`src/rtl/rst_req_pkg.sv`:
```
// Shared state encoding and sizing helpers for the reset-request generator.
package rst_req_pkg;

    localparam logic [2:0] ST_IDLE       = 3'd0;
    localparam logic [2:0] ST_ASSERT     = 3'd1;
    localparam logic [2:0] ST_WAIT_LO    = 3'd2;
    localparam logic [2:0] ST_RELEASE_HI = 3'd3;
    localparam logic [2:0] ST_COOL       = 3'd4;

    typedef enum logic [2:0] {
        S_IDLE       = ST_IDLE,
        S_ASSERT     = ST_ASSERT,
        S_WAIT_LO    = ST_WAIT_LO,
        S_RELEASE_HI = ST_RELEASE_HI,
        S_COOL       = ST_COOL
    } state_t;

    function automatic int tcnt_width(input int timeout);
        return (timeout < 1) ? 1 : $clog2(timeout + 1);
    endfunction

endpackage

```
`src/rtl/bit_sync.sv`:
```
// Multi-flop single-bit synchronizer with a configurable reset value.
module bit_sync #(
    parameter int   STAGES  = 2,
    parameter logic RST_VAL = 1'b1
) (
    input  logic clk,
    input  logic rst,
    input  logic d,
    output logic q
);

    localparam int N = (STAGES < 2) ? 2 : STAGES;

    logic [N-1:0] ff;

    always_ff @(posedge clk) begin
        if (rst) begin
            ff <= {N{RST_VAL}};
        end else begin
            ff <= {ff[N-2:0], d};
        end
    end

    assign q = ff[N-1];

endmodule

```
`src/rtl/rst_req_gen.sv`:
```
// Drives a programmable-width reset pulse downstream and confirms
// entry/exit through the synchronized feedback of the far-side synchronizer.
module rst_req_gen
    import rst_req_pkg::*;
#(
    parameter int CNT_W     = 8,
    parameter int MIN_PULSE = 4,
    parameter int FB_STAGES = 2,
    parameter int TIMEOUT   = 255,
    parameter int COOLDOWN  = 8
) (
    input  logic             clk,
    input  logic             rst,
    input  logic             req,
    input  logic [CNT_W-1:0] pulse_len,
    input  logic             rst_fb,
    output logic             rst_n_out,
    output logic             busy,
    output logic             done,
    output logic             err
);

    localparam int TW = tcnt_width(TIMEOUT);
    localparam int MIN_P = (MIN_PULSE < 1) ? 1 : MIN_PULSE;
    localparam int COOL_P = (COOLDOWN < 1) ? 1 : COOLDOWN;
    localparam int TO_P = (TIMEOUT < 1) ? 1 : TIMEOUT;

    localparam logic [CNT_W-1:0] MIN_V  = CNT_W'(MIN_P);
    localparam logic [CNT_W-1:0] COOL_V = CNT_W'(COOL_P);
    localparam logic [CNT_W-1:0] ONE_V  = CNT_W'(1);
    localparam logic [TW-1:0]    TO_LST = TW'(TO_P - 1);
    localparam logic [TW-1:0]    TO_MAX = TW'(TO_P);

    state_t           state, state_nx;
    logic [CNT_W-1:0] pcnt, pcnt_nx;
    logic [TW-1:0]    tcnt, tcnt_nx, tcnt_inc;
    logic             err_nx, done_nx, t_hit, fb_s;

    bit_sync #(
        .STAGES  (FB_STAGES),
        .RST_VAL (1'b1)
    ) u_fb_sync (
        .clk (clk),
        .rst (rst),
        .d   (rst_fb),
        .q   (fb_s)
    );

    assign t_hit    = (tcnt >= TO_LST);
    assign tcnt_inc = (tcnt == TO_MAX) ? tcnt : tcnt + 1'b1;

    always_comb begin
        state_nx = state;
        pcnt_nx  = pcnt;
        tcnt_nx  = tcnt;
        err_nx   = err;
        done_nx  = 1'b0;
        unique case (state)
            S_IDLE: begin
                if (req) begin
                    state_nx = S_ASSERT;
                    pcnt_nx  = (pulse_len < MIN_V) ? MIN_V : pulse_len;
                    err_nx   = 1'b0;
                end
            end
            S_ASSERT: begin
                if (pcnt == ONE_V) begin
                    state_nx = S_WAIT_LO;
                    tcnt_nx  = '0;
                end else begin
                    pcnt_nx = pcnt - 1'b1;
                end
            end
            S_WAIT_LO: begin
                // A timeout still moves on so the controller is never stuck.
                if (!fb_s || t_hit) begin
                    state_nx = S_RELEASE_HI;
                    tcnt_nx  = '0;
                    if (fb_s) err_nx = 1'b1;
                end else begin
                    tcnt_nx = tcnt_inc;
                end
            end
            S_RELEASE_HI: begin
                if (fb_s || t_hit) begin
                    state_nx = S_COOL;
                    pcnt_nx  = COOL_V;
                    if (!fb_s) err_nx = 1'b1;
                end else begin
                    tcnt_nx = tcnt_inc;
                end
            end
            S_COOL: begin
                if (pcnt == ONE_V) begin
                    state_nx = S_IDLE;
                    done_nx  = 1'b1;
                end else begin
                    pcnt_nx = pcnt - 1'b1;
                end
            end
            default: state_nx = S_IDLE;
        endcase
    end

    // Outputs are decoded from the next state and registered: glitch-free drive.
    always_ff @(posedge clk) begin
        if (rst) begin
            state     <= S_IDLE;
            pcnt      <= '0;
            tcnt      <= '0;
            err       <= 1'b0;
            done      <= 1'b0;
            busy      <= 1'b0;
            rst_n_out <= 1'b1;
        end else begin
            state     <= state_nx;
            pcnt      <= pcnt_nx;
            tcnt      <= tcnt_nx;
            err       <= err_nx;
            done      <= done_nx;
            busy      <= (state_nx != S_IDLE);
            rst_n_out <= !((state_nx == S_ASSERT) || (state_nx == S_WAIT_LO));
        end
    end

endmodule

```
`config.mk`:
```
export PLATFORM = ihp-sg13g2
export DESIGN_NAME = rst_req_gen
export DESIGN_NICKNAME = d
export VERILOG_FILES = /design/src/rtl/rst_req_pkg.sv /design/src/rtl/bit_sync.sv /design/src/rtl/rst_req_gen.sv
export SDC_FILE = /design/constraint.sdc
export NUM_CORES = 1
export LEC_CHECK = 0
export ABC_CLOCK_PERIOD_IN_PS = 1550
export BUFFER_PORTS_ARGS = -buffer_cell sg13g2_buf_4
export CAP_MARGIN = 10
export CELL_PAD_IN_SITES_DETAIL_PLACEMENT = 0
export CELL_PAD_IN_SITES_GLOBAL_PLACEMENT = 1
export CORE_UTILIZATION = 45
export CTS_CLUSTER_DIAMETER = 30
export DETAILED_ROUTE_END_ITERATION = 6
export PLACE_DENSITY = 0.86
export SLEW_MARGIN = 10
export SYNTH_ARGS = -nofsm -noshare
export SYNTH_HDL_FRONTEND = slang
export SYNTH_SLANG_ARGS = --single-unit
```
`constraint.sdc`:
```
create_clock -name clk -period 1.55 [get_ports clk]
set_input_delay 0.31 -clock clk [delete_from_list [all_inputs] [get_ports clk]]
set_output_delay 0.31 -clock clk [all_outputs]
set_load 0.01 [all_outputs]
```
# Word level (Yosys, flattened, before mapping)
# Cells that the tools add are included.
# W data, S select, Z words.
totals:
  ff_bits: 25
  input_bits: 12
  out_inout_bits: 4
  elab_cells: 67
classes:
  add_sub_neg: 2
  n_lt_le_gt_ge: 2
  eq_ne: 16
  n_mux: 23
  n_bitwise: 1
  reduce_logical: 15
ops:
  columns: ["cell", "count"]
  rows:
  - ["$mux W8", 8]
  - ["$pmux W8 S3", 2]
  - ["$mux W3", 5]
  - ["$pmux W3 S5", 1]
  - ["$ne A2 B2 Y1 const B", 7]
  - ["$reduce_bool A3 Y1", 4]
  - ["$eq A3 B2 Y1 const B", 3]
  - ["$add A8 B1 Y8 const B", 1]
  - ["$eq A8 B1 Y1 const B", 1]
  - ["$eq A8 B8 Y1 const B", 1]
  - ["$ge A8 B8 Y1 const B", 1]
  - ["$lt A8 B3 Y1 const B", 1]
  - ["$sub A8 B1 Y8 const B", 1]
  - ["$eq A3 B1 Y1 const B", 2]
  - ["$mux W1", 6]
  - ["$reduce_and A6 Y1", 1]
  - ["$reduce_and A4 Y1", 1]
  - ["$reduce_or A2 Y1", 2]
  - ["$eq A3 B3 Y1 const B", 1]
  - ["$logic_not A3 Y1", 1]
  - ["$logic_or A1 B1 Y1", 3]
  - ["$pmux W1 S3", 1]
  - ["$reduce_and A3 Y1", 1]
  - ["$logic_not A1 Y1", 2]
  - ["2 further kinds", 2]

# Longest topological paths before layout
# Gate-level depths: netlist of the first run.
depth:
  word_depth: 7
  mapped_depth: 8
  ltp_nobuf: 5

# Hierarchy
# A second synthesis of the first run with hierarchy kept.
hier_totals:
  cells_unflattened: 209
  area_unflattened_um2: 3044.3
modules_own_cells:
  columns: ["module", "instances", "cells_each", "area_each_um2"]
  rows:
  - ["rst_req_gen", 1, 204, 2920.9]
  - ["bit_sync", 1, 5, 123.4]

# Least setup slack after synthesis of the first run
# No wires, ideal clock.
synth_timing:
  path_type: "flip-flop to flip-flop"
  startpoint: "reg pcnt[3]"
  endpoint: "reg tcnt[4]"
  setup_time_ns: 0.119
  arrival_ns: 1.010
  required_time_ns: 1.431
  slack_ns: 0.421
  path_stages_with_launch: 8
  cell_sequence: "dfrbpq_1 > nor4_2 > and4_1 > a22oi_1 > buf_4 > buf_16 > o21ai_1 > and3_1"
synth_between:
  elab_chain_len: 3
synth_lines:
  columns: ["element", "line", "source"]
  rows:
  - ["start: declaration", "rst_req_gen.sv:35", "logic [CNT_W-1:0] pcnt, pcnt_nx;"]
  - ["start signal: assignment", "rst_req_gen.sv:117", "pcnt <= pcnt_nx;"]
  - ["$eq A8 B1 Y1", "rst_req_gen.sv:67", "if (pcnt == ONE_V) begin"]
  - ["$ne A2 B2 Y1 (no line)", null, null]
  - ["$reduce_and A3 Y1 (no line)", null, null]
  - ["end signal: assignment", "rst_req_gen.sv:118", "tcnt <= tcnt_nx;"]
  - ["end: declaration", "rst_req_gen.sv:36", "logic [TW-1:0] tcnt, tcnt_nx, tcnt_inc;"]
# Every way passes these cells.
# A chain may end at the register's enable or synchronous reset.

# Final worst setup path of the first run
layout_timing:
  startpoint: "reg tcnt[4]"
  endpoint: "reg tcnt[0]"
layout_between:
  elab_chain_len: 4
  elab_cells_between_ends: 10
  cone_classes: "1 x order compare; 2 x eq/ne; 4 x mux; 3 x reduce/logical"
layout_lines:
  columns: ["element", "line", "source"]
  rows:
  - ["$ge A8 B8 Y1 or $eq A8 B8 Y1 (tied branches)", "rst_req_gen.sv:49, rst_req_gen.sv:50", null]
  - ["$logic_or A1 B1 Y1, or another cell as far along", "rst_req_gen.sv:76", "if (!fb_s || t_hit) begin"]
  - ["$mux W8, or another cell as far along", "rst_req_gen.sv:76", null]
  - ["$pmux W8 S3 or $reduce_and A3 Y1 (tied branches)", null, null]
# Several ways; a longest one is shown, not always the timed one. The select of a mux whose other input is x is not followed.

==> results of run 1 <==
synth_stat cells:
master	n	share of area [%]
or4_1	2	0.95
buf_1	3	0.71
nor3_2	1	0.53
and4_1	2	0.95
or2_1	8	2.4
nand3_1	7	2.1
and2_1	11	3.2
a21o_1	6	2.5
nor4_2	1	0.71
a22oi_1	10	3.5
dfrbpq_1	25	40
nor3_1	8	2.4
buf_16	1	1.5
and3_1	5	2.1
nand4_1	6	2.1
nor2b_2	1	0.41
or3_1	4	1.7
or3_2	1	0.47
nor4_1	1	0.35
a221oi_1	5	2.4
buf_4	1	0.47
buf_8	3	2.3
inv_1	16	2.8
tiehi	1	0.24
nor2b_1	6	1.8
nand2b_1	6	1.8
nand2_1	13	3.1
buf_2	3	0.89
nand2_2	1	0.35
nand3b_1	1	0.41
nor2_1	13	3.1
mux2_2	1	0.65
and4_2	1	0.53
o21ai_1	17	5.0
a21oi_1	20	5.9
sequential cells by signal (all words and copies together) (netlist names):
| register | count |
|---|---|
| u_fb_sync.ff | 2 |
| state | 3 |
| busy | 1 |
| tcnt | 8 |
| rst_n_out | 1 |
| err | 1 |
| pcnt | 8 |
| done | 1 |
layer usage:
metal | up-vias | global-route usage (%) | share of wire [%]
Metal5 | - | 0 | 0
Metal2 | 707 | 16.1 | 54
Metal3 | 31 | 9.26 | 43
Metal1 | 852 | - | -
Metal4 | 0 | 0 | 3.1
cells in the final DEF, fill, tap and decap left out, types with 10 or more instances in the layout:
| cell | Yosys | final |
|---|---|---|
| a21oi_1 | 20 | 20 |
| a22oi_1 | 10 | 10 |
| and2_1 | 11 | 11 |
| buf_1 | 3 | 18 |
| buf_4 | 1 | 20 |
| dfrbpq_1 | 25 | 25 |
| inv_1 | 16 | 19 |
| nand2_1 | 13 | 13 |
| nor2_1 | 13 | 13 |
| o21ai_1 | 17 | 17 |
| tiehi | 1 | 25 |
worst paths after layout:
| path | from | to | slack [ns] | depth (start not counted) |
|---|---|---|---|---|
| max | tcnt[4] | tcnt[0] | 0.12 | 6 |
| min | req | err | 0.28 | 2 |
| max reg2reg | tcnt[4] | tcnt[0] | 0.12 | 6 |
| min reg2reg | u_fb_sync.ff[0] | u_fb_sync.ff[1] | 0.29 | 1 |
cell families (layout without fill, tap and decap cells):
family,after synthesis,after routing,share of synthesized area (%)
buf+inv,27,58,8.68
flops,25,25,39.9
compound gates,58,58,19.3
other cells,1,25,0.236
mux,1,1,0.650
simple gates,99,99,31.3
power groups by stage:
stage | registers, mW | logic (mW) | clock network, mW
after floorplan | 0.950 | 0.165 | 0
after global placement | 0.958 | 0.220 | 0
after detailed placement | 0.957 | 0.221 | 0
after CTS | 0.944 | 0.223 | 0.289
after global routing | 0.948 | 0.250 | 0.316
final | 0.945 | 0.224 | 0.280
stage by stage:
step / instances / util (%) / cell area [um^2] / power [mW]
6_report: 266 / 53.9 / 3510 / 1.45
5_1_grt: 266 / 53.9 / 3510 / 1.51
4_1_cts: 266 / 53.9 / 3510 / 1.46
3_5_place_dp: 258 / 52.5 / 3420 / 1.18
3_3_place_gp: 258 / 52.5 / 3420 / 1.18
2_1_floorplan: 235 / - / 3250 / 1.12
area by class of cell:
| type | instances | area share (%) |
|---|---|---|
| Clock buffer | 5 | 2.07 |
| Timing Repair Buffer | 34 | 10.2 |
| Tie cell | 25 | 5.17 |
| Inverter | 16 | 2.48 |
| Clock inverter | 3 | 0.465 |
| Sequential cell | 25 | 34.9 |
| Multi-Input combinational cell | 158 | 44.8 |
==> results.sh, run 1 <==
export IMPL_seq_power_share_pct=65.2
export IMPL_power_leakage_nw=194
export IMPL_cts_hold_fix_buffers=0
export IMPL_finalSetupViolCount=0
export IMPL_drtIter0Drc=122
export IMPL_crit_chain="and4_2, nand4_1, a22oi_1, buf_2, mux2_2, and2_1"
export IMPL_clockBufferDepth=2
export IMPL_cts_root_buf="buf_4"
export IMPL_fin_skew_ns=0.00933
export IMPL_yosys_register_bits=25
export IMPL_multi_input_area_mm2=0.00157
export IMPL_clock_sinks=25
export IMPL_worst_pin_slew_ns=0.302
export IMPL_min_period_ns=1.43
export IMPL_grt_pass1_vias=1568
export IMPL_hp_class="in2reg"
export IMPL_critPathTopFamily="simple AND/OR/NAND/NOR gates"
export IMPL_ys_warn_count=1
export IMPL_drv_fanout=0
export IMPL_coreArea_mm2=0.00652
export IMPL_chipHeight_um=118
export IMPL_cp_required_ns=1.64
export IMPL_ant_nets=0
export IMPL_wl_per_cell_um=21.5
export IMPL_syn2layout_area_growth_pct=14.4
export IMPL_fmax_ghz=0.698
export IMPL_dr_wl_metal4_um=176
export IMPL_switching_share_pct=21.1
export IMPL_n_tap_cell=0
export IMPL_tns_ns=0
export IMPL_viasPerCell=5.98
export IMPL_overflow=0
export IMPL_power_frac_comb_pct=15.4
export IMPL_drive_gt1_share_pct=10.5
export IMPL_grt_usage_pct=6.13
export IMPL_critPathMaxStageDelay_ns=0.28
export IMPL_ys_types=35
export IMPL_start_kind="register"
export IMPL_h_tree_depth=2
export IMPL_avgSynthCellArea_um2=14.6
export IMPL_place_ws_ns=0.123
export IMPL_rsz0062_at_grt="no"
export IMPL_cap_violations=0
export IMPL_die_area_mm2=0.0138
export IMPL_grt_antenna_before_repair=0
export IMPL_nets=277
export IMPL_numCtsBuffers=5
export IMPL_grt_max_degree=9
export IMPL_vdd_drop_max_v=0.00587
export IMPL_finalCritPeriodShare_pct=92.4
export IMPL_wl_um=5720
export IMPL_clkTransAtPathRegs_ns=0.06
export IMPL_internal_power_mw=1.14
export IMPL_port_buffers=15
export IMPL_status="complete, no violations"
export IMPL_register_area_mm2=0.00122
export IMPL_power_share_clock_pct=19.3
export IMPL_io_pins=16
export IMPL_num_rows=21
export IMPL_die_x_um=118
export IMPL_ys_seq_area_share_pct=39.9
export IMPL_num_antenna_cells=0
export IMPL_cp_slowest_cell="a22oi_1"
export IMPL_cp_arrival_ns=1.52
export IMPL_final_hold_viol_count=0
export IMPL_power_switching_uw=306
export IMPL_gp_congestion=0.481
export IMPL_slew_violations=0
export IMPL_worstSetupPathType="reg2reg"
export IMPL_cts_resized=0
export IMPL_crit_buf_inv=1
export IMPL_initial_utilization_pct=47.1
export IMPL_clk_latency_ns=0.20
export IMPL_drcViolationCount=0
export IMPL_whs_ns=0.277
export IMPL_synthesis_instances=211
export IMPL_nFillCells=410
export IMPL_grt_pass1_wl_um=9680
export IMPL_dp_hpwl_um=4460
export IMPL_drtPass1Iterations=4
export IMPL_setup_ws_ns=0.117
export IMPL_via_count=1590
export IMPL_worst_setup_path_end_kind="register"
export IMPL_netlist_area_mm2=0.00307
export IMPL_cts_setup_buffers=0
export IMPL_cts_tree="done"
export IMPL_slew_headroom_pct=87.9
export IMPL_crit_fanout=7
export IMPL_power_density_mw_per_mm2=412
export IMPL_dr_wl_metal3_um=2440
export IMPL_wl_metal2_um=3110
No activity file was read; power rests on OpenSTA's default activity.
==> run 2: changes to the inputs <==
- CELL_PAD_IN_SITES_DETAIL_PLACEMENT: 0 -> 1
==> run 2 against run 1 <==
  * Clock skew down 0.0040 ns
  * Die area unchanged
  * Wire length up 13%
  * Flip-flop and latch count unchanged
  * Critical endpoint is now pcnt[4]
==> results.sh, run 2 (synthesis gave the netlist of run 1 again) <==
export IMPL_n_tap_cell=0
export IMPL_cts_hold_fix_buffers=0
export IMPL_via_count=1646
export IMPL_finalCritPeriodShare_pct=92.4
export IMPL_die_x_um=118
export IMPL_r2r_start="pcnt[3]"
export IMPL_grt_pass1_wl_um=10600
export IMPL_ant_nets=0
export IMPL_power_density_mw_per_mm2=412
export IMPL_power_leakage_nw=173
export IMPL_final_cell_mix="dfrbpq_1, tiehi, a21oi_1, buf_4, buf_1"
export IMPL_vdd_drop_max_v=0.00532
export IMPL_wl_metal2_um=3760
export IMPL_worstSetupPathType="reg2reg"
export IMPL_viasPerCell=6.14
export IMPL_drcViolationCount=0
export IMPL_clkTransAtPathRegs_ns=0.05
export IMPL_cp_required_ns=1.62
export IMPL_die_area_mm2=0.0138
export IMPL_final_hold_viol_count=0
export IMPL_fin_cells=268
export IMPL_start_kind="register"
export IMPL_tns_ns=0
export IMPL_cp_arrival_ns=1.51
export IMPL_drtIter0Drc=107
export IMPL_dp_hpwl_um=4960
export IMPL_rsz0062_at_grt="no"
export IMPL_dr_wl_metal3_um=2570
export IMPL_port_buffers=15
export IMPL_gp_congestion=0.481
export IMPL_h_tree_depth=2
export IMPL_clock_sinks=25
export IMPL_min_period_ns=1.43
export IMPL_hp_class="in2reg"
export IMPL_status="complete, no violations"
export IMPL_nets=279
export IMPL_clk_latency_ns=0.20
export IMPL_wl_um=6440
export IMPL_worst_setup_path_end_kind="register"
export IMPL_chipHeight_um=118
export IMPL_fin_skew_ns=0.00536
export IMPL_grt_pass1_vias=1700
export IMPL_overflow=0
export IMPL_drive_gt1_share_pct=10.4
export IMPL_grt_usage_pct=6.85
export IMPL_slew_violations=0
export IMPL_grt_max_degree=9
export IMPL_dpl_cell_count=258
export IMPL_dr_wl_metal4_um=108
export IMPL_grt_antenna_before_repair=0
export IMPL_cap_violations=0
export IMPL_syn2layout_area_growth_pct=14.8
export IMPL_wl_per_cell_um=24.0
export IMPL_num_rows=21
export IMPL_cts_root_buf="buf_4"
export IMPL_coreArea_mm2=0.00652
export IMPL_drtPass1Iterations=4
export IMPL_cts_resized=0
export IMPL_numCtsBuffers=5
export IMPL_slew_headroom_pct=86.8
export IMPL_crit_start="pcnt[3]"
export IMPL_fmax_ghz=0.698
export IMPL_cts_tree="done"
export IMPL_initial_utilization_pct=47.1
export IMPL_io_pins=16
export IMPL_finalSetupViolCount=0
export IMPL_num_antenna_cells=0
export IMPL_min_from="req"
export IMPL_clockBufferDepth=2
export IMPL_crit_fanout=7
export IMPL_worst_pin_slew_ns=0.330
export IMPL_drv_fanout=0
export IMPL_top_regs="pcnt x8, tcnt x8, state x3"
run 2: report_power, final:
| group | switching (mW) | internal (mW) | total [mW] |
|---|---|---|---|
| clock | 0.149 | 0.125 | 0.275 |
| sequential | 0.0269 | 0.919 | 0.946 |
| combinational | 0.135 | 0.0988 | 0.234 |
| total | 0.311 | 1.14 | 1.45 |
run 2: critical path, cell delays in order, from the launching register on:
cell,delay [ns]
dfrbpq_1,0.21
nor4_2,0.25
nand3_1,0.15
a22oi_1,0.30
and2_1,0.28
o21ai_1,0.11
run 2: area by class of cell:
class	instances	area, um^2
fill	475	2990
multi-input combinational	158	1570
sequential	25	1220
timing repair buffer	36	372
tie	25	181
inverter	16	87.1
clock buffer	5	72.6
clock inverter	3	16.3
run 2: layer usage:
metal	share of wire, %	GRT usage [%]
Metal3	40	9.24
Metal5	0	0
Metal4	1.7	0.103
Metal2	58	19.4
run 2: worst paths after layout:
kind,to,slack (ns),cells after the start
max,pcnt[4],0.12,5
min,err,0.28,2
max reg2reg,pcnt[4],0.12,5
min reg2reg,u_fb_sync.ff[1],0.29,1
run 2: timing repair:
action,4_1_cts,5_1_grt
setup buffers,0,2
hold endpoints to repair,0,0
setup endpoints to repair,0,1
run 2: metrics by stage:
stage	hold WS, ns	area [um^2]	setup WS [ns]	total power, mW	utilization (%)
3_5_place_dp	0.271	3420	0.156	1.18	52.5
4_1_cts	0.274	3510	0.125	1.46	53.9
5_1_grt	0.259	3530	0.00625	1.52	54.1
3_3_place_gp	0.269	3420	0.172	1.18	52.5
6_report	0.282	3530	0.118	1.45	54.1
2_1_floorplan	0.266	3250	0.421	1.12	-
==> run 3: changes to the inputs <==
- BUFFER_PORTS_ARGS: -buffer_cell sg13g2_buf_4 -> -buffer_cell sg13g2_buf_1
==> run 3 against run 2 <==
  * Die area unchanged
  * Critical endpoint is now tcnt[4]
  * Critical path depth up 2
  * Clock skew down 0.0025 ns
  * Critical path type unchanged
  * Cell count down 1.1%
  * Sequential share of layout area up 1.4 points
  * Cell area down 3.8%
  * First-iteration DRC count down 8.4%
  * Wire length down 3.9%
  * Count of clock-buffer cells in the layout unchanged
  * Largest cell class unchanged
  * Largest power group unchanged
  * Hold slack worse by 0.0083 ns
==> results.sh, run 3 (synthesis gave the netlist of run 1 again) <==
export IMPL_grt_max_degree=9
export IMPL_viasPerCell=6.24
export IMPL_clk_latency_ns=0.20
export IMPL_worst_setup_path_end_kind="register"
export IMPL_drive_gt1_share_pct=4.53
export IMPL_final_common_cell="buf_1"
export IMPL_slew_violations=0
export IMPL_cts_root_buf="buf_4"
export IMPL_numCtsBuffers=5
export IMPL_placed_area_mm2=0.00331
export IMPL_ant_nets=0
export IMPL_die_area_mm2=0.0138
export IMPL_dp_hpwl_um=4870
export IMPL_io_pins=16
export IMPL_cp_slowest_cell="nor4_2"
export IMPL_overflow=0
export IMPL_grt_pass1_vias=1698
export IMPL_tns_ns=0
export IMPL_crit_buf_inv=2
export IMPL_port_buffers=15
export IMPL_drtIter0Drc=98
export IMPL_critPathMaxStageDelay_ns=0.23
export IMPL_gp_congestion=0.469
export IMPL_whs_ns=0.274
export IMPL_fin_cells=265
export IMPL_fmax_ghz=0.735
export IMPL_fin_skew_ns=0.00286
export IMPL_start_kind="register"
export IMPL_wl_metal2_um=3430
export IMPL_via_count=1654
export IMPL_crit_fanout=8
export IMPL_coreArea_mm2=0.00652
export IMPL_drtPass1Iterations=4
export IMPL_final_hold_viol_count=0
export IMPL_final_cell_mix="buf_1, dfrbpq_1, tiehi"
export IMPL_cp_num_cells=7
export IMPL_n_tap_cell=0
export IMPL_grt_usage_pct=6.70
export IMPL_wl_um=6190
export IMPL_rsz0062_at_grt="no"
export IMPL_crit_chain="nor4_2, and4_1, a22oi_1, buf_1, buf_1, o21ai_1, and3_1"
export IMPL_reg2reg_depth=7
export IMPL_cp_arrival_ns=1.45
export IMPL_power_leakage_nw=179
export IMPL_critPathTopFamily="simple AND/OR/NAND/NOR gates"
export IMPL_syn2layout_area_growth_pct=10.5
export IMPL_slew_headroom_pct=87.6
export IMPL_crit_top_cell="buf_1"
export IMPL_h_tree_depth=2
export IMPL_cts_hold_fix_buffers=0
export IMPL_stdcell_area_mm2=0.00339
export IMPL_rrSetupSlack_ns=0.19
export IMPL_worstSetupPathType="reg2reg"
export IMPL_num_antenna_cells=0
export IMPL_cts_tree="done"
export IMPL_grt_antenna_before_repair=0
export IMPL_power_mw=1.43
export IMPL_grt_pass1_wl_um=10400
export IMPL_nFillCells=486
export IMPL_power_density_mw_per_mm2=423
export IMPL_dr_wl_metal4_um=133
export IMPL_dpl_cell_count=257
export IMPL_cts_resized=0
export IMPL_worst_pin_slew_ns=0.311
export IMPL_finalCritPeriodShare_pct=87.8
export IMPL_status="complete, no violations"
export IMPL_cap_violations=0
export IMPL_die_x_um=118
export IMPL_drcViolationCount=0
export IMPL_clock_sinks=25
export IMPL_drv_fanout=0
export IMPL_hp_class="in2reg"
export IMPL_num_rows=21
export IMPL_wl_per_cell_um=23.3
export IMPL_finalSetupViolCount=0
export IMPL_initial_utilization_pct=47.1
export IMPL_min_period_ns=1.36
export IMPL_hold_depth=2
export IMPL_cts_setup_buffers=0
export IMPL_clkTransAtPathRegs_ns=0.05
export IMPL_vdd_drop_max_v=0.00517
export IMPL_nets=276
export IMPL_chipHeight_um=118
export IMPL_clockBufferDepth=2
export IMPL_dr_wl_metal3_um=2620
export IMPL_top_regs="pcnt x8, tcnt x8, state x3"
export IMPL_cp_required_ns=1.64
[run 3: changes by cell type in the layout (fill, tap and decap cells not counted)]
cell / previous run / this run
buf_1: 20 / 33
buf_2: 1 / 0
buf_4: 20 / 5
[run 3: report_power, final]
part / internal, mW / total [mW] / switching [mW]
sequential: 0.920 / 0.944 / 0.0246
clock: 0.125 / 0.271 / 0.146
combinational: 0.0843 / 0.219 / 0.135
total: 1.13 / 1.43 / 0.306
[run 3: final timing paths]
check	startpoint	endpoint
setup / recovery	pcnt[3]	tcnt[4]
hold / removal	rst_fb	u_fb_sync.ff[0]
setup reg to reg	pcnt[3]	tcnt[4]
hold reg to reg	u_fb_sync.ff[0]	u_fb_sync.ff[1]
[run 3: through the flow]
stage | setup WS [ns] | util, %
6_report | 0.189 | 52.1
5_1_grt | 0.0773 | 52.1
4_1_cts | 0.207 | 52.1
3_5_place_dp | 0.224 | 50.7
3_3_place_gp | 0.267 | 50.7
2_1_floorplan | 0.421 | -
[run 3: routing by layer]
layer / GRT usage, % / part of all wire, %
Metal2: 18.0 / 55
Metal3: 9.88 / 42
Metal4: 0 / 2.1
Metal5: 0 / 0
[run 3: area by class of cell]
| type | instances | area (um^2) | area share [%] |
|---|---|---|---|
| Multi-Input combinational cell | 158 | 1570 | 46.3 |
| Sequential cell | 25 | 1220 | 36.1 |
| Timing Repair Buffer | 33 | 240 | 7.06 |
| Tie cell | 25 | 181 | 5.34 |
| Inverter | 16 | 87.1 | 2.57 |
| Clock buffer | 5 | 72.6 | 2.14 |
| Clock inverter | 3 | 16.3 | 0.481 |
